==> config.mk <==
export PLATFORM = ihp-sg13g2
export DESIGN_NAME = pc_fetch
export DESIGN_NICKNAME = d
export VERILOG_FILES = /design/src/rtl/pc_fetch_pkg.sv /design/src/rtl/pc_fetch_pc_next_sel.sv /design/src/rtl/pc_fetch.sv
export SDC_FILE = /design/constraint.sdc
export NUM_CORES = 1
export LEC_CHECK = 0
export ABC_AREA = 1
export BUFFER_PORTS_ARGS = -buffer_cell sg13g2_buf_2
export CAP_MARGIN = 15
export CORE_MARGIN = 20
export CORE_UTILIZATION = 56
export CTS_CLUSTER_SIZE = 6
export DETAILED_ROUTE_END_ITERATION = 10
export GPL_TIMING_DRIVEN = 0
export PLACE_DENSITY = 0.95
export SYNTH_ARGS = -nofsm -noshare
export SYNTH_HDL_FRONTEND = slang
export SYNTH_SLANG_ARGS = --single-unit
==> constraint.sdc <==
create_clock -name clk -period 7.46 [get_ports clk]
set_input_delay 0.746 -clock clk [delete_from_list [all_inputs] [get_ports clk]]
set_output_delay 0.746 -clock clk [all_outputs]
set_load 0.02 [all_outputs]
==> src/rtl/pc_fetch_pkg.sv <==
// -----------------------------------------------------------------------------
// pc_fetch_pkg
// Shared definitions for the program-counter / instruction-fetch block.
//   state_e          : fetch sequencer states
//   INSTR_BYTES      : size of one instruction word in bytes (PC increment)
//   RESET_PC_DEFAULT : default first fetch address after reset
//   is_word_aligned  : helper, true when a byte address is word aligned
// -----------------------------------------------------------------------------
package pc_fetch_pkg;

    typedef enum logic [1:0] {
        ST_IDLE = 2'd0,
        ST_REQ  = 2'd1,
        ST_HOLD = 2'd2,
        ST_TRAP = 2'd3
    } state_e;

    localparam int unsigned INSTR_BYTES      = 4;
    localparam logic [31:0] RESET_PC_DEFAULT = 32'h0000_0000;

    // Word alignment only looks at the two byte-offset bits.
    function automatic logic is_word_aligned(input logic [31:0] addr);
        return (addr[1:0] == 2'b00);
    endfunction

endpackage : pc_fetch_pkg

==> src/rtl/pc_fetch_pc_next_sel.sv <==
// -----------------------------------------------------------------------------
// pc_next_sel
// Purely combinational next-PC selection.
//   pc        (in)  : address of the instruction currently held
//   pc_branch (in)  : branch target address
//   taken     (in)  : branch resolved taken (already qualified by the caller)
//   next_pc   (out) : pc + INSTR_BYTES (wrapping mod 2^32) or pc_branch
//   misalign  (out) : taken branch whose target is not word aligned
// When misalign is set the caller must not load next_pc.
// -----------------------------------------------------------------------------
module pc_next_sel
    import pc_fetch_pkg::*;
(
    input  logic [31:0] pc,
    input  logic [31:0] pc_branch,
    input  logic        taken,
    output logic [31:0] next_pc,
    output logic        misalign
);

    logic [31:0] seq_pc;

    // 32-bit add wraps naturally: 32'hFFFF_FFFC + 4 -> 32'h0000_0000.
    assign seq_pc   = pc + 32'(INSTR_BYTES);
    assign next_pc  = taken ? pc_branch : seq_pc;
    assign misalign = taken && !is_word_aligned(pc_branch);

endmodule : pc_next_sel

==> src/rtl/pc_fetch.sv <==
// -----------------------------------------------------------------------------
// pc_fetch
// Program counter and instruction-fetch sequencer.
// Issues one instruction-memory read at a time, holds the returned word until
// downstream acknowledges it, then advances the PC (sequential or branch).
// A taken branch to a non-word-aligned target parks the block in a sticky
// trap state until reset.
//
// Ports
//   clk         (in)  : clock, rising edge
//   rst_n       (in)  : synchronous active-low reset
//   pc_branch   (in)  : branch target address
//   branch      (in)  : current instruction is a conditional branch
//   zero_flag   (in)  : ALU zero result for the current instruction
//   imem_req    (out) : instruction-memory read request
//   imem_addr   (out) : instruction-memory byte address
//   imem_ready  (in)  : memory accept / data-return strobe
//   imem_rdata  (in)  : read data, valid with imem_ready
//   instr       (out) : held instruction word
//   instr_valid (out) : instr and pc are valid
//   instr_ack   (in)  : downstream consumed instr this cycle
//   pc          (out) : address of the held instruction
//   misalign    (out) : sticky misaligned-branch-target trap flag
//
// All outputs come straight from registers or from a decode of the state
// register, so there is no combinational input-to-output path.
// -----------------------------------------------------------------------------
module pc_fetch
    import pc_fetch_pkg::*;
#(
    parameter logic [31:0] RESET_PC = RESET_PC_DEFAULT
) (
    input  logic        clk,
    input  logic        rst_n,
    input  logic [31:0] pc_branch,
    input  logic        branch,
    input  logic        zero_flag,
    output logic        imem_req,
    output logic [31:0] imem_addr,
    input  logic        imem_ready,
    input  logic [31:0] imem_rdata,
    output logic [31:0] instr,
    output logic        instr_valid,
    input  logic        instr_ack,
    output logic [31:0] pc,
    output logic        misalign
);

    // -------------------------------------------------------------------------
    // State
    // -------------------------------------------------------------------------
    state_e      state_q,    state_d;
    logic [31:0] fetch_pc_q, fetch_pc_d;
    logic [31:0] pc_q,       pc_d;
    logic [31:0] instr_q,    instr_d;
    logic        valid_q,    valid_d;
    logic        misalign_q, misalign_d;

    // -------------------------------------------------------------------------
    // Next-PC selection
    // -------------------------------------------------------------------------
    logic        consume;
    logic        taken;
    logic [31:0] sel_next_pc;
    logic        sel_misalign;

    // Branch inputs only matter in the single cycle where the held
    // instruction is consumed; everywhere else they are masked off here.
    assign consume = (state_q == ST_HOLD) && instr_ack;
    assign taken   = consume && branch && zero_flag;

    pc_next_sel u_pc_next_sel (
        .pc        (pc_q),
        .pc_branch (pc_branch),
        .taken     (taken),
        .next_pc   (sel_next_pc),
        .misalign  (sel_misalign)
    );

    // -------------------------------------------------------------------------
    // Next-state logic
    // -------------------------------------------------------------------------
    always_comb begin
        state_d    = state_q;
        fetch_pc_d = fetch_pc_q;
        pc_d       = pc_q;
        instr_d    = instr_q;
        valid_d    = valid_q;
        misalign_d = misalign_q;

        unique case (state_q)
            ST_IDLE: begin
                state_d = ST_REQ;
            end

            ST_REQ: begin
                // Address and request are held until the memory strobes.
                if (imem_ready) begin
                    instr_d = imem_rdata;
                    pc_d    = fetch_pc_q;
                    valid_d = 1'b1;
                    state_d = ST_HOLD;
                end
            end

            ST_HOLD: begin
                if (consume) begin
                    valid_d = 1'b0;
                    if (sel_misalign) begin
                        // fetch_pc is left untouched so the faulting
                        // context stays visible.
                        misalign_d = 1'b1;
                        state_d    = ST_TRAP;
                    end else begin
                        fetch_pc_d = sel_next_pc;
                        state_d    = ST_REQ;
                    end
                end
            end

            ST_TRAP: begin
                valid_d    = 1'b0;
                misalign_d = 1'b1;
            end

            default: begin
                state_d = ST_IDLE;
            end
        endcase
    end

    // -------------------------------------------------------------------------
    // Registers
    // -------------------------------------------------------------------------
    always_ff @(posedge clk) begin
        if (!rst_n) begin
            state_q    <= ST_IDLE;
            fetch_pc_q <= RESET_PC;
            pc_q       <= RESET_PC;
            instr_q    <= 32'h0000_0000;
            valid_q    <= 1'b0;
            misalign_q <= 1'b0;
        end else begin
            state_q    <= state_d;
            fetch_pc_q <= fetch_pc_d;
            pc_q       <= pc_d;
            instr_q    <= instr_d;
            valid_q    <= valid_d;
            misalign_q <= misalign_d;
        end
    end

    // -------------------------------------------------------------------------
    // Outputs
    // -------------------------------------------------------------------------
    assign imem_req    = (state_q == ST_REQ);
    assign imem_addr   = fetch_pc_q;
    assign instr       = instr_q;
    assign instr_valid = valid_q;
    assign pc          = pc_q;
    assign misalign    = misalign_q;

endmodule : pc_fetch

==> ihp-sg13g2_excerpts/config.mk <==
# Some lines of ihp-sg13g2/config.mk
# The design's config.mk overrides what is set with ?=.
export DONT_USE_CELLS += \
sg13g2_lgcp_1 \
sg13g2_sighold \
sg13g2_slgcp_1 \
sg13g2_dfrbp_2
export IO_PLACER_V ?= Metal2
export IO_PLACER_H ?= Metal3
export CORE_MARGIN ?= 17.5
export PLACE_DENSITY ?= 0.65
export MIN_ROUTING_LAYER    ?= Metal2
export MAX_ROUTING_LAYER    ?= Metal5
==> ihp-sg13g2_excerpts/tech.lef <==
# Some lines of ihp-sg13g2/lef/sg13g2_tech.lef
LAYER Metal1
  TYPE ROUTING ;
  DIRECTION HORIZONTAL ;
  PITCH 0.42 ;
  WIDTH 0.16 ;
END Metal1
LAYER Metal2
  TYPE ROUTING ;
  DIRECTION VERTICAL ;
  PITCH 0.48 ;
  WIDTH 0.20 ;
END Metal2
LAYER Metal3
  TYPE ROUTING ;
  DIRECTION HORIZONTAL ;
  PITCH 0.42 ;
  WIDTH 0.20 ;
END Metal3
LAYER Metal4
  TYPE ROUTING ;
  DIRECTION VERTICAL ;
  PITCH 0.48 ;
  WIDTH 0.20 ;
END Metal4
LAYER Metal5
  TYPE ROUTING ;
  DIRECTION HORIZONTAL ;
  PITCH 0.42 ;
  WIDTH 0.20 ;
END Metal5
# Some lines of ihp-sg13g2/lef/sg13g2_stdcell.lef
SITE CoreSite
  CLASS CORE ;
  SIZE 0.48 BY 3.78 ;
END CoreSite
==> ihp-sg13g2_excerpts/setRC.tcl <==
# Some lines of ihp-sg13g2/setRC.tcl
# Resistance in kohm and capacitance in pF, per um of wire. Final timing uses extracted values instead.
set_layer_rc -layer Metal2 -resistance 2.53519E-03 -capacitance 1.69121E-04
set_layer_rc -layer Metal3 -resistance 1.54329E-03 -capacitance 1.82832E-04
set_layer_rc -layer Metal4 -resistance 6.31424E-04 -capacitance 1.66454E-04
set_layer_rc -layer Metal5 -resistance 6.84051E-04 -capacitance 8.57431E-05
set_wire_rc -signal -resistance 2.07259E-03 -capacitance 1.73072E-04
set_wire_rc -clock -resistance 2.48603E-03 -capacitance 1.44812E-04
==> ihp-sg13g2_excerpts/cells.lib <==
/* Excerpt of the cell library that the flow read, with its values unchanged. It holds, for a
   selection of cell families, the type with the most instances after synthesis of the first run. It
   also covers part of the worst setup path after layout of the first run. Some of that path's arcs
   have their delay table, with only the index points near the path's slews and loads. Where several
   tables fit an arc's edges, the slowest sets its delay; tables that set no delay on this path are
   left out. Everything else is left out. */
/* ihp-sg13g2/lib/sg13g2_stdcell_typ_1p20V_25C.lib */
library (sg13g2_stdcell_typ_1p20V_25C) {
  delay_model : table_lookup;
  capacitive_load_unit (1,pf);
  leakage_power_unit : "1pW";
  time_unit : "1ns";
  voltage_unit : "1V";
  input_threshold_pct_fall : 50;
  input_threshold_pct_rise : 50;
  nom_temperature : 25;
  nom_voltage : 1.2;
  output_threshold_pct_fall : 50;
  output_threshold_pct_rise : 50;
  slew_lower_threshold_pct_fall : 20;
  slew_lower_threshold_pct_rise : 20;
  slew_upper_threshold_pct_fall : 80;
  slew_upper_threshold_pct_rise : 80;
  operating_conditions (sg13g2_stdcell_typ_1p20V_25C) {
    process : 1;
    temperature : 25;
    voltage : 1.2;
  }
  lu_table_template (TIMING_DELAY_7x7ds1) {
    variable_1 : input_net_transition;
    variable_2 : total_output_net_capacitance;
  }
  cell (sg13g2_a21oi_1) {
    area : 9.072;
    cell_leakage_power : 114.477;
    pin (Y) {
      direction : "output";
      function : "!((A1*A2)+B1)";
      max_capacitance : 0.3;
      timing () {
        related_pin : "A1";
        timing_sense : negative_unate;
        timing_type : combinational;
        cell_fall (TIMING_DELAY_7x7ds1) {
          index_1 ("0.0186, 0.0966, 0.174, 0.3294");
          index_2 ("0.001, 0.0234");
          values ( \
            "0.0394872, 0.134277", \
            "0.0686326, 0.176287", \
            "0.0868663, 0.213236", \
            "0.112125, 0.271752" \
          );
        }
      }
    }
    pin (A1) {
      direction : "input";
      capacitance : 0.00301392;
    }
    pin (A2) {
      direction : "input";
      capacitance : 0.00304949;
    }
    pin (B1) {
      direction : "input";
      capacitance : 0.00287829;
    }
  }
  cell (sg13g2_dfrbpq_1) {
    area : 48.9888;
    cell_leakage_power : 510.516;
    pin (Q) {
      direction : "output";
      function : "IQ";
      max_capacitance : 0.3;
    }
    pin (CLK) {
      direction : "input";
      capacitance : 0.00276968;
    }
    pin (D) {
      direction : "input";
      capacitance : 0.00141962;
    }
    pin (RESET_B) {
      direction : "input";
      capacitance : 0.00508666;
    }
    ff (IQ,IQN) {
      clear : "RESET_B'";
      clocked_on : "CLK";
      next_state : "D";
    }
  }
  cell (sg13g2_inv_1) {
    area : 5.4432;
    cell_leakage_power : 63.0032;
    pin (Y) {
      direction : "output";
      function : "!(A)";
      max_capacitance : 0.3;
    }
    pin (A) {
      direction : "input";
      capacitance : 0.00286745;
    }
  }
  cell (sg13g2_nand2_2) {
    area : 10.8864;
    pin (Y) {
      direction : "output";
      function : "!(A*B)";
      max_capacitance : 0.6;
      timing () {
        related_pin : "A";
        timing_sense : negative_unate;
        timing_type : combinational;
        cell_fall (TIMING_DELAY_7x7ds1) {
          index_1 ("0.0966, 0.174, 0.3294");
          index_2 ("0.001, 0.0468");
          values ( \
            "0.0486642, 0.169885", \
            "0.0604594, 0.205843", \
            "0.0763355, 0.262417" \
          );
        }
      }
    }
    pin (A) {
      direction : "input";
      capacitance : 0.00559162;
    }
    pin (B) {
      direction : "input";
      capacitance : 0.00571313;
    }
  }
  cell (sg13g2_nor3_2) {
    area : 16.3296;
    pin (Y) {
      direction : "output";
      function : "!(A+B+C)";
      max_capacitance : 0.6;
      timing () {
        related_pin : "C";
        timing_sense : negative_unate;
        timing_type : combinational;
        cell_rise (TIMING_DELAY_7x7ds1) {
          index_1 ("0.0966, 0.174, 0.3294");
          index_2 ("0.001, 0.0468");
          values ( \
            "0.0695274, 0.282839", \
            "0.0837911, 0.313448", \
            "0.103388, 0.372808" \
          );
        }
      }
    }
    pin (A) {
      direction : "input";
      capacitance : 0.00575969;
    }
    pin (B) {
      direction : "input";
      capacitance : 0.0057518;
    }
    pin (C) {
      direction : "input";
      capacitance : 0.00557185;
    }
  }
  cell (sg13g2_o21ai_1) {
    area : 9.072;
    cell_leakage_power : 126.64;
    pin (Y) {
      direction : "output";
      function : "!((A1+A2)*B1)";
      max_capacitance : 0.3;
      timing () {
        related_pin : "A2";
        timing_sense : negative_unate;
        timing_type : combinational;
        cell_rise (TIMING_DELAY_7x7ds1) {
          index_1 ("0.0186, 0.0966");
          index_2 ("0.001, 0.0234");
          values ( \
            "0.0584838, 0.216364", \
            "0.0878974, 0.251992" \
          );
        }
      }
    }
    pin (A1) {
      direction : "input";
      capacitance : 0.00337155;
    }
    pin (A2) {
      direction : "input";
      capacitance : 0.0033406;
    }
    pin (B1) {
      direction : "input";
      capacitance : 0.00320963;
    }
  }
  cell (sg13g2_xnor2_1) {
    area : 14.5152;
    pin (Y) {
      direction : "output";
      function : "!(A^B)";
      max_capacitance : 0.3;
      timing () {
        related_pin : "B";
        timing_sense : positive_unate;
        timing_type : combinational;
        when : "A";
        cell_fall (TIMING_DELAY_7x7ds1) {
          index_1 ("0.0186, 0.0966");
          index_2 ("0.001, 0.0234");
          values ( \
            "0.0719399, 0.16319", \
            "0.103958, 0.197621" \
          );
        }
      }
    }
    pin (A) {
      direction : "input";
      capacitance : 0.00562179;
    }
    pin (B) {
      direction : "input";
      capacitance : 0.00508831;
    }
  }
}
# Use of the excerpt's cells after synthesis of the first run
[synth_cells_by_type] cell_type="a21oi_1" count=111 total_area_um2=1007.0
[synth_cells_by_type] cell_type="dfrbpq_1" count=100 total_area_um2=4898.9
[synth_cells_by_type] cell_type="o21ai_1" count=96 total_area_um2=870.9
[synth_cells_by_type] cell_type="inv_1" count=79 total_area_um2=430.0
[synth_cells_by_type] cell_type="xnor2_1" count=9 total_area_um2=130.6
[synth_cells_by_type] cell_type="nor3_2" count=5 total_area_um2=81.6
[synth_cells_by_type] cell_type="nand2_2" count=1 total_area_um2=10.9
[synth_cells_by_type] cell_type="types not in the excerpt (16)" count=148 total_area_um2=1302.7
[synth_cells_by_type] cell_type="total" count=549 total_area_um2=8732.7

# Cell delays on the worst setup path of the routed design of the first run
# Extracted parasitics: loads include the wires, and delays are computed at the effective capacitance, not at the whole load.
[layout_launch] path_kind="flip-flop to flip-flop" launch_clk_at_ns=0.3362
[layout_arcs] cell_type="dfrbpq_1" arc="CLK->Q" edges="rise->rise" wire_delay_in_ns=0.0000 input_transition_ns=0.0355 load_cap_pF=0.0230 arc_delay_ns=0.2286 t_out_ns=0.5647
[layout_arcs] cell_type="nand3_1" arc="B->Y" edges="rise->fall" wire_delay_in_ns=0.0002 input_transition_ns=0.0998 load_cap_pF=0.0247 arc_delay_ns=0.2319 t_out_ns=0.7969
[layout_arcs] cell_type="nor3_2" arc="C->Y" edges="fall->rise" wire_delay_in_ns=0.0005 input_transition_ns=0.2208 load_cap_pF=0.0301 arc_delay_ns=0.2427 t_out_ns=1.0401
[layout_arcs] cell_type="nand4_1" arc="A->Y" edges="rise->fall" wire_delay_in_ns=0.0006 input_transition_ns=0.2369 load_cap_pF=0.0238 arc_delay_ns=0.3302 t_out_ns=1.3709
[layout_arcs] cell_type="nor3_2" arc="C->Y" edges="fall->rise" wire_delay_in_ns=0.0003 input_transition_ns=0.3015 load_cap_pF=0.0160 arc_delay_ns=0.1856 t_out_ns=1.5568
[layout_arcs] cell_type="nand4_1" arc="A->Y" edges="rise->fall" wire_delay_in_ns=0.0002 input_transition_ns=0.1656 load_cap_pF=0.0273 arc_delay_ns=0.3301 t_out_ns=1.8871
[layout_arcs] cell_type="nor3_2" arc="C->Y" edges="fall->rise" wire_delay_in_ns=0.0004 input_transition_ns=0.3262 load_cap_pF=0.0198 arc_delay_ns=0.2132 t_out_ns=2.1006
[layout_arcs] cell_type="nand4_1" arc="A->Y" edges="rise->fall" wire_delay_in_ns=0.0003 input_transition_ns=0.1915 load_cap_pF=0.0242 arc_delay_ns=0.3160 t_out_ns=2.4169
[layout_arcs] cell_type="nor3_2" arc="C->Y" edges="fall->rise" wire_delay_in_ns=0.0005 input_transition_ns=0.2984 load_cap_pF=0.0202 arc_delay_ns=0.2088 t_out_ns=2.6261
[layout_arcs] cell_type="nand4_1" arc="A->Y" edges="rise->fall" wire_delay_in_ns=0.0002 input_transition_ns=0.1896 load_cap_pF=0.0258 arc_delay_ns=0.3280 t_out_ns=2.9543
[layout_arcs] cell_type="nor3_2" arc="C->Y" edges="fall->rise" wire_delay_in_ns=0.0005 input_transition_ns=0.3142 load_cap_pF=0.0355 arc_delay_ns=0.3013 t_out_ns=3.2562
[layout_arcs] cell_type="nand2_2" arc="A->Y" edges="rise->fall" wire_delay_in_ns=0.0006 input_transition_ns=0.2873 load_cap_pF=0.0131 arc_delay_ns=0.1182 t_out_ns=3.3749
[layout_arcs] cell_type="xnor2_1" arc="B->Y" edges="fall->fall" wire_delay_in_ns=0.0003 input_transition_ns=0.0891 load_cap_pF=0.0072 arc_delay_ns=0.1267 t_out_ns=3.5020
[layout_arcs] cell_type="o21ai_1" arc="A2->Y" edges="fall->rise" wire_delay_in_ns=0.0001 input_transition_ns=0.0671 load_cap_pF=0.0055 arc_delay_ns=0.1091 t_out_ns=3.6112
[layout_arcs] cell_type="a21oi_1" arc="A1->Y" edges="rise->fall" wire_delay_in_ns=0.0001 input_transition_ns=0.1000 load_cap_pF=0.0038 arc_delay_ns=0.0831 t_out_ns=3.6943
[layout_capture] arrival_ns=3.6944 required_ns=7.6703 slack_ns=3.9760

==> results of run 1 <==
[cell usage in the layout, fill, tap and decap left out, drive strengths merged]
cell	n
a21o	13
a21oi	111
a221oi	9
a22oi	1
and3	1
buf	260
dfrbpq	100
inv	92
nand2	39
nand2b	8
nand3	13
nand3b	1
nand4	5
nor2	9
nor2b	4
nor3	9
o21ai	96
tiehi	100
xnor2	9
[worst max-delay path: stages (launching register included)]
cell and delay, ns:
dfrbpq_1 0.23, nand3_1 0.23, nor3_2 0.24, nand4_1 0.33
nor3_2 0.19, nand4_1 0.33, nor3_2 0.21, nand4_1 0.32
nor3_2 0.21, nand4_1 0.33, nor3_2 0.30, nand2_2 0.12
xnor2_1 0.13, o21ai_1 0.11, a21oi_1 0.08
[path summary, 6_finish.rpt]
check | from | endpoint
setup / recovery | pc[3] | imem_addr[28]
hold / removal | imem_addr[13] | pc[13]
setup reg to reg | pc[3] | imem_addr[28]
hold reg to reg | imem_addr[13] | pc[13]
[report_power, final]
part / switching, mW / internal, mW
Clock: 0.135 / 0.167
Combinational: 0.193 / 0.106
Sequential: 0.0401 / 0.837
Total: 0.369 / 1.11
[logic make-up after synthesis]
kind of cell,after synthesis,synth area share [%]
XOR/XNOR,9,1.496
buffers and inverters,120,8.415
other,1,0.08311
flip-flops,100,56.10
AND/OR/NAND/NOR,89,8.893
AO/OA/AOI/OAI,230,25.02
[state kept, by name (all words and copies together) (netlist names)]
name and flops:
imem_addr 32, instr 32, pc 32, state_q 2, instr_valid 1, misalign 1
[area by class of cell]
| cell class | instances | area [um2] |
|---|---|---|
| Sequential cell | 100 | 4899 |
| Multi-Input combinational cell | 328 | 3092 |
| Tie cell | 100 | 725.8 |
| Inverter | 80 | 437.3 |
| Timing Repair Buffer | 203 | 1776 |
| Clock inverter | 12 | 65.32 |
| Fill cell | 618 | 3353 |
| Clock buffer | 17 | 391.9 |
| Buffer | 40 | 297.6 |
[layer usage]
| metal | vias to the layer above | track usage [%] | wire length (um) |
|---|---|---|---|
| Metal4 | 8 | 0.7958 | 1897 |
| Metal1 | 2477 | - | - |
| Metal3 | 272 | 17.01 | 9696 |
| Metal5 | - | 0 | 63 |
| Metal2 | 2258 | 30.39 | 11740 |
[stage by stage]
| stage | util (%) | hold slack (ns) | std cells | cell area (um2) | worst slack, ns |
|---|---|---|---|---|---|
| after detailed placement | 74.66 | 0.2941 | 851 | 11230 | 4.111 |
| after floorplan | - | 0.3347 | 648 | 9451 | 4.846 |
| after global routing | 77.70 | 0.3270 | 880 | 11680 | 3.692 |
| final | 77.70 | 0.3060 | 880 | 11680 | 3.976 |
| after global placement | 72.92 | 0.2856 | 815 | 10970 | 4.345 |
| after CTS | 77.70 | 0.3055 | 880 | 11680 | 4.060 |
==> impl_metrics.tcl, run 1 <==
set metrics [dict create \
    yosysWarnings 1 \
    drt_pass1_iterations 5 \
    rsz0062_at_grt "false" \
    p_leak_nw 288.4 \
    core_um2 15040 \
    grt_pass1_wl_mm 34.86 \
    slew_headroom_pct 86.99 \
    clockBufferDepth 2 \
    fin_crit_sh_pct 46.70 \
    clk_latency_ns 0.34 \
    total_power_mw 1.478 \
    synthToLayoutAreaGrowth_pct 33.80 \
    synth_common_cells "a21oi_1 (111), dfrbpq_1 (100), o21ai_1 (96)" \
    gp_congestion 0.5895 \
    crit_arrival_ns 3.69 \
    fin_crit_ns 3.484 \
    vias 5015 \
    power_density_nw_per_um2 126.5 \
    wl_per_cell_um 26.59 \
    hpwl_mm 19.15 \
    ir_drop_mv 3.055 \
    end_kind "flop" \
    grt_pass1_vias 4949 \
    wl_mm 23.40 \
    start_util_pct 58.07 \
    synthTopCellsByArea "dfrbpq_1 (56%), a21oi_1 (12%), o21ai_1 (10%)" \
    drv_cap 0 \
    violations "fanout limit" \
    cts_hold_buf 0 \
    synth.most_common_cell "a21oi_1" \
    first_iter_violations 344 \
    yosysTopAreaCell "dfrbpq_1" \
    htree_levels 4 \
    netlist_area_um2 8733 \
    drive_above_1_share_pct 21.82 \
    ys_ff_latch 100 \
    rrSetupSlack_ns 3.98 \
    drc 0 \
    fmax_ghz 0.2870 \
    postSynthCellCount 549 \
    worst-r2r-cell-count 14 \
    yosysTopAreaCellShare_pct 56.10 \
    nets 940 \
    drv_fanout 1 \
    clock_skew_ns 0.004403 \
    postRouteAntennaNets 0 \
    drt-vias-per-instance 5.699 \
    cts_root_buf "buf_4" \
    ys_types 23 \
    clk_pin_slew_worst_paths_ns 0.04 \
    cts-resized-gates 0 \
    seq_area_frac_synth_pct 56.10 \
    syn_avg_cell_area_um2 15.91 \
    synth_ff_type "dfrbpq_1" \
    grt_start_max_net_pins 17 \
    critPathKind "reg2reg" \
    whs_path_depth 2 \
    postCtsSetupBuffers 0 \
    antenna_found_initial 0 \
    hold_class "reg2reg" \
    worst_pin_slew_ns 0.3262 \
    drv_slew 0 \
    num_rows 32 \
    port_buffers 167 \
    ios 169 \
    cts_buffers 17 \
    startpoint_type "flop" \
    taps 0 \
    cp_max_fo 8 \
    antenna_cells 0 \
    grt.total_usage_pct 11.64 \
    fp.dieW_um 164.9 \
    outcome "complete, but fails checks" \
    hold_viol_final 0 \
    dieArea_um2 27180 \
    tns_ns 0 \
    cp.required_ns 7.67 \
    grt_overflow_total 0 \
    setup_viol 0 \
    die_h_um 164.9 \
    cts_tree "done" \
    clock_sinks 100 \
]
(Power assumes the default switching activity.)
==> run 2: changes to the inputs <==
- ABC_AREA: 1 -> 0
- CORE_UTILIZATION: 56 -> 48
- PLACE_DENSITY: 0.95 -> 0.86
- clock period: 7.46 -> 3.1 ns (I/O delays scaled with it)
==> impl_metrics.tcl, run 2 <==
set metrics [dict create \
    htree_levels 4 \
    critPathKind "reg2reg" \
    postSynthCellCount 536 \
    first_iter_violations 276 \
    internal-power_mw 2.663 \
    power.switching_mw 0.5214 \
    clk_pin_slew_worst_paths_ns 0.03 \
    p_leak_nw 515.0 \
    die_h_um 182.8 \
    fp.dieW_um 182.8 \
    synth_common_cells "dfrbpq_1 (100), and2_1 (71), mux2_1 (66)" \
    crit_arrival_ns 1.92 \
    ys_types 34 \
    dr_wl_metal4_um 978 \
    wl_metal3_mm 10.04 \
    timing.rr.end "pc[8]" \
    postRouteAntennaNets 0 \
    end_kind "flop" \
    setup_viol 0 \
    synth.most_common_cell "dfrbpq_1" \
    hpwl_mm 20.05 \
    gp_congestion 0.5309 \
    synth_ff_type "dfrbpq_1" \
    drc 0 \
    drt-vias-per-instance 5.572 \
    total_power_mw 3.185 \
    yosysWarnings 1 \
    core_um2 19940 \
    drv_fanout 1 \
    cts_tree "done" \
    num_rows 37 \
    wl_per_cell_um 28.77 \
    drv_slew 0 \
    mostFrequentLayoutCell "buf_2" \
    synth-xor-area-share_pct 3.411 \
    fin_ws_ns 1.367 \
    ys_ff_latch 100 \
    grt.total_usage_pct 9.893 \
    worstReg2RegStart "state_q[0]" \
    p_sw_share_pct 16.37 \
    cts_root_buf "buf_8" \
    final_core_util_pct 65.42 \
    clock_sinks 100 \
    synth.area.mux_share_pct 12.44 \
    antenna_cells 0 \
    drv_cap 0 \
    synthTopCellsByArea "dfrbpq_1 (50%), mux2_1 (12%), and2_1 (6.6%)" \
    taps 0 \
    layout_common_cells "buf_2 (176), dfrbpq_1 (100), tiehi (100), and2_1 (71), mux2_1 (66)" \
    port_buffers 166 \
    startpoint_type "flop" \
    grt_overflow_total 0 \
    combPwrFrac_pct 6.7 \
    synthSimpleGateAreaFrac_pct 19.80 \
    seq_area_frac_synth_pct 50.06 \
    clock_skew_ns 0.006260 \
    fin_crit_ns 1.733 \
    wl_metal2_mm 13.54 \
    outcome "complete, but fails checks" \
    clockBufferDepth 2 \
    cts_hold_buf 0 \
    postCtsSetupBuffers 0 \
    rsz0062_at_grt "false" \
    synth_compound_area_share_pct 7.897 \
    p_clk_share_pct 37.1 \
    cp.required_ns 3.28 \
    cts-resized-gates 0 \
    cts_buffers 17 \
    seqPwrFrac_pct 56.2 \
    dieArea_um2 33410 \
    clk_latency_ns 0.30 \
    fin_crit_sh_pct 55.91 \
    crit_end "pc[8]" \
    cp_max_fo 8 \
    cp-startpoint "state_q[0]" \
    wl_mm 24.74 \
    start_util_pct 49.09 \
    grt_pass1_wl_mm 36.31 \
    multi_input_area_um2 4262 \
    fmax_ghz 0.5770 \
    drive_above_1_share_pct 24.88 \
    hold_viol_final 0 \
    grt_pass1_vias 4818 \
    synth_comb_area_leader "simple AND/OR/NAND/NOR gates" \
    power_density_nw_per_um2 244.1 \
    ios 169 \
    violations "fanout limit" \
    worst-r2r-cell-count 10 \
    yosysTopAreaCellShare_pct 50.06 \
    nets 920 \
    rrSetupSlack_ns 1.37 \
    synthToLayoutAreaGrowth_pct 33.28 \
    yosysTopAreaCell "dfrbpq_1" \
    hold_class "in2reg" \
    vias 4792 \
    n_fill_cell 1011 \
    seqCellArea_um2 4899 \
    tns_ns 0 \
    ir_drop_mv 3.096 \
    syn_avg_cell_area_um2 18.26 \
    dpl_worst_slack_ns 1.162 \
    slew_headroom_pct 82.76 \
    antenna_found_initial 0 \
    drt_pass1_iterations 5 \
    netlist_area_um2 9787 \
    worst_pin_slew_ns 0.4322 \
    grt_start_max_net_pins 17 \
]
[run 2: worst min-delay path by stage]
stage | start | to | slack [ns] | depth (start not counted)
2_1_floorplan | imem_addr[27] | imem_addr[27] | 0.33 | 2
3_3_place_gp | imem_addr[8] | imem_addr[8] | 0.29 | 2
3_5_place_dp | imem_addr[18] | imem_addr[18] | 0.30 | 2
4_1_cts | pc_branch[24] | imem_addr[24] | 0.18 | 3
5_1_grt | pc_branch[24] | imem_addr[24] | 0.17 | 3
6_report | pc_branch[24] | imem_addr[24] | 0.19 | 3
[run 2: metrics by stage]
stage	hold slack, ns	cells	area (um2)
after floorplan	0.3347	635	10510
after global placement	0.2875	801	12010
after detailed placement	0.2980	831	12230
after CTS	0.1757	860	13040
after global routing	0.1732	860	13040
final	0.1897	860	13040
[run 2: power by group through the flow]
stage	combinational, mW	clock [mW]	sequential (mW)
after floorplan	0.110	0	1.82
after global placement	0.199	0	1.80
after detailed placement	0.211	0	1.81
after CTS	0.212	1.19	1.79
after global routing	0.233	1.24	1.79
final	0.214	1.18	1.79
[run 2: cells by family (layout without fill, tap and decap cells)]
group / count (synthesis) / in the layout
other: 1 / 100
muxes: 67 / 67
AOI/OAI and AO/OA: 76 / 76
and+or+nand+nor: 211 / 211
xor gates and xnor gates: 23 / 23
buffers and inverters: 58 / 283
DFF: 100 / 100
[run 2: layout make-up]
| type | instances | area share [%] |
|---|---|---|
| plain buffers | 51 | 4.451 |
| clock buffers | 17 | 5.745 |
| clock inverters | 12 | 0.5008 |
| inverters | 7 | 0.2921 |
| multi-input cells | 377 | 32.68 |
| flip-flops and latches | 100 | 37.56 |
| tie cells | 100 | 5.564 |
| repair buffers | 196 | 13.21 |
[run 2: critical path, cell delays in order, from the launching register on]
cell and delay [ns]:
dfrbpq_1 0.17, buf_2 0.10, nor2b_1 0.08, buf_2 0.13
nand2_1 0.08, buf_2 0.11, buf_1 0.19, buf_2 0.17
buf_1 0.28, mux2_1 0.24, and2_1 0.08
[run 2: per-layer routing]
metal / GRT usage, % / up-vias / part of all wire (%)
Metal4: 0.2698 / 15 / 4.0
Metal1: - / 2485 / -
Metal3: 14.47 / 156 / 41
Metal5: 0.1680 / - / 0.73
Metal2: 26.05 / 2136 / 55
==> run 3: changes to the inputs <==
- CORE_UTILIZATION: 48 -> 53
- PLACE_DENSITY: 0.86 -> 0.9
- clock period: 3.1 -> 1.73 ns (I/O delays scaled with it)
==> impl_metrics.tcl, run 3 (same netlist as run 2, synthesis figures left out) <==
set metrics [dict create \
    num_rows 35 \
    rsz0062_at_grt "false" \
    start_util_pct 54.65 \
    drt_pass1_iterations 5 \
    postRouteAntennaNets 0 \
    dpl_worst_slack_ns -0.08299 \
    end_kind "flop" \
    postCtsSetupBuffers 0 \
    drv_cap 0 \
    timing.rr.end "imem_addr[20]" \
    total_power_mw 4.913 \
    slew_headroom_pct 80.58 \
    dr_wl_metal4_mm 1.462 \
    clockBufferDepth 2 \
    port_buffers 166 \
    synthToLayoutAreaGrowth_pct 29.79 \
    highest_layer "Metal5" \
    worst_pin_slew_ns 0.4870 \
    antenna_cells 0 \
    hold_class "in2reg" \
    wl_per_cell_um 30.30 \
    grt_pass1_wl_mm 38.34 \
    gp_congestion 0.5355 \
    drive_above_1_share_pct 25.93 \
    fin_crit_sh_pct 95.17 \
    hold_viol_final 0 \
    critPathKind "reg2reg" \
    wl_mm 26.06 \
    grt.total_usage_pct 11.17 \
    fmax_ghz 0.6074 \
    wl_metal2_mm 14.10 \
    grt_overflow_total 0 \
    fin_ws_ns 0.08362 \
    outcome "complete, but fails checks" \
    hold_path.startpoint "pc_branch[24]" \
    hpwl_mm 21.29 \
    nets 920 \
    clock_sinks 100 \
    fp.dieW_um 175.9 \
    clock_skew_ns 0.004355 \
    clk_pin_slew_worst_paths_ns 0.04 \
    antenna_found_initial 0 \
    first_iter_violations 389 \
    ir_drop_mv 17.33 \
    cts_buffers 17 \
    violations "fanout limit" \
    cts_tree "done" \
    vias 5161 \
    ios 169 \
    whs_path_depth 3 \
    crit_arrival_ns 1.84 \
    worst-r2r-cell-count 10 \
    drc 0 \
    startpoint_type "flop" \
    taps 0 \
    cts_hold_buf 0 \
    fin_crit_ns 1.646 \
    die_h_um 175.9 \
    drt-vias-per-instance 6.001 \
    min_to "imem_addr[24]" \
    drv_fanout 1 \
    drv_slew 0 \
    cp.required_ns 1.92 \
    grt_start_max_net_pins 17 \
    layout_common_cells "buf_2 (185), dfrbpq_1 (100), tiehi (100), and2_1 (71), mux2_1 (66)" \
    p_leak_nw 410.8 \
    rrSetupSlack_ns 0.08 \
    mostFrequentLayoutCell "buf_2" \
    wl_metal3_mm 10.40 \
    cp_max_fo 8 \
    clk_latency_ns 0.34 \
    cts_root_buf "buf_4" \
    core_um2 17910 \
    tns_ns 0 \
    grt_pass1_vias 5081 \
    setup_viol 0 \
    htree_levels 4 \
    dieArea_um2 30940 \
    worstReg2RegStart "state_q[0]" \
    power_density_nw_per_um2 386.8 \
]
-- run 3: cell count changes in the layout (fill, tap and decap cells not counted) --
| cell | change |
|---|---|
| buf_2 | +9 |
| buf_4 | +1 |
| buf_16 | -16 |
| buf_8 | +15 |
| buf_1 | -9 |
-- run 3: power breakdown --
part           internal, mW  switching, mW  total [mW]
registers              3.18         0.0181        3.20
logic                 0.179          0.215       0.394
clock network         0.720          0.598        1.32
-- run 3: final cells by class --
| cell class | count | area, um2 |
|---|---|---|
| buffer | 51 | 580.6 |
| clock buffer | 17 | 391.9 |
| clock inverter | 12 | 65.32 |
| fill | 820 | 5206 |
| inverter | 7 | 38.10 |
| multi-input combinational | 377 | 4262 |
| sequential | 100 | 4899 |
| tie | 100 | 725.8 |
| timing repair buffer | 196 | 1740 |
-- run 3: metrics by stage --
step / hold slack (ns) / instances / cell area [um2] / utilization [%]
final: 0.02001 / 860 / 12700 / 70.93
after CTS: 0.007833 / 860 / 12690 / 70.87
after global placement: 0.2910 / 801 / 12010 / 67.07
after global routing: 0.002649 / 860 / 12700 / 70.93
after floorplan: 0.2828 / 635 / 10510 / -
after detailed placement: 0.2949 / 831 / 12230 / 68.29
-- run 3: how the worst max path moves through the flow --
stage / startpoint / to / depth (start not counted)
final: state_q[0] / imem_addr[20] / 10
after global routing: state_q[0] / imem_addr[20] / 10
after floorplan: pc[3] / imem_addr[30] / 7
after detailed placement: branch / imem_addr[18] / 11
after CTS: state_q[0] / pc[24] / 10
after global placement: branch / imem_addr[27] / 9
-- run 3: routing by layer --
layer | global-route usage [%] | vias up
Metal1 | - | 2476
Metal2 | 30.07 | 2376
Metal4 | 0.3227 | 21
Metal3 | 16.03 | 288
Metal5 | 0 | -
-- run 3: what timing repair did --
action,in CTS,in global routing
cloned,0,0
endpoints found under the setup margin,14,49
gates resized for setup,3,6
hold endpoints to repair,0,0
-- run 3: worst max-delay path, stage by stage, from the launching register on --
cell and delay [ns]:
dfrbpq_1 0.17, buf_2 0.10, nand3b_1 0.12, buf_2 0.13, nor2_1 0.10, buf_8 0.11
buf_1 0.20, buf_1 0.15, buf_2 0.17, a21oi_1 0.07, a221oi_1 0.17
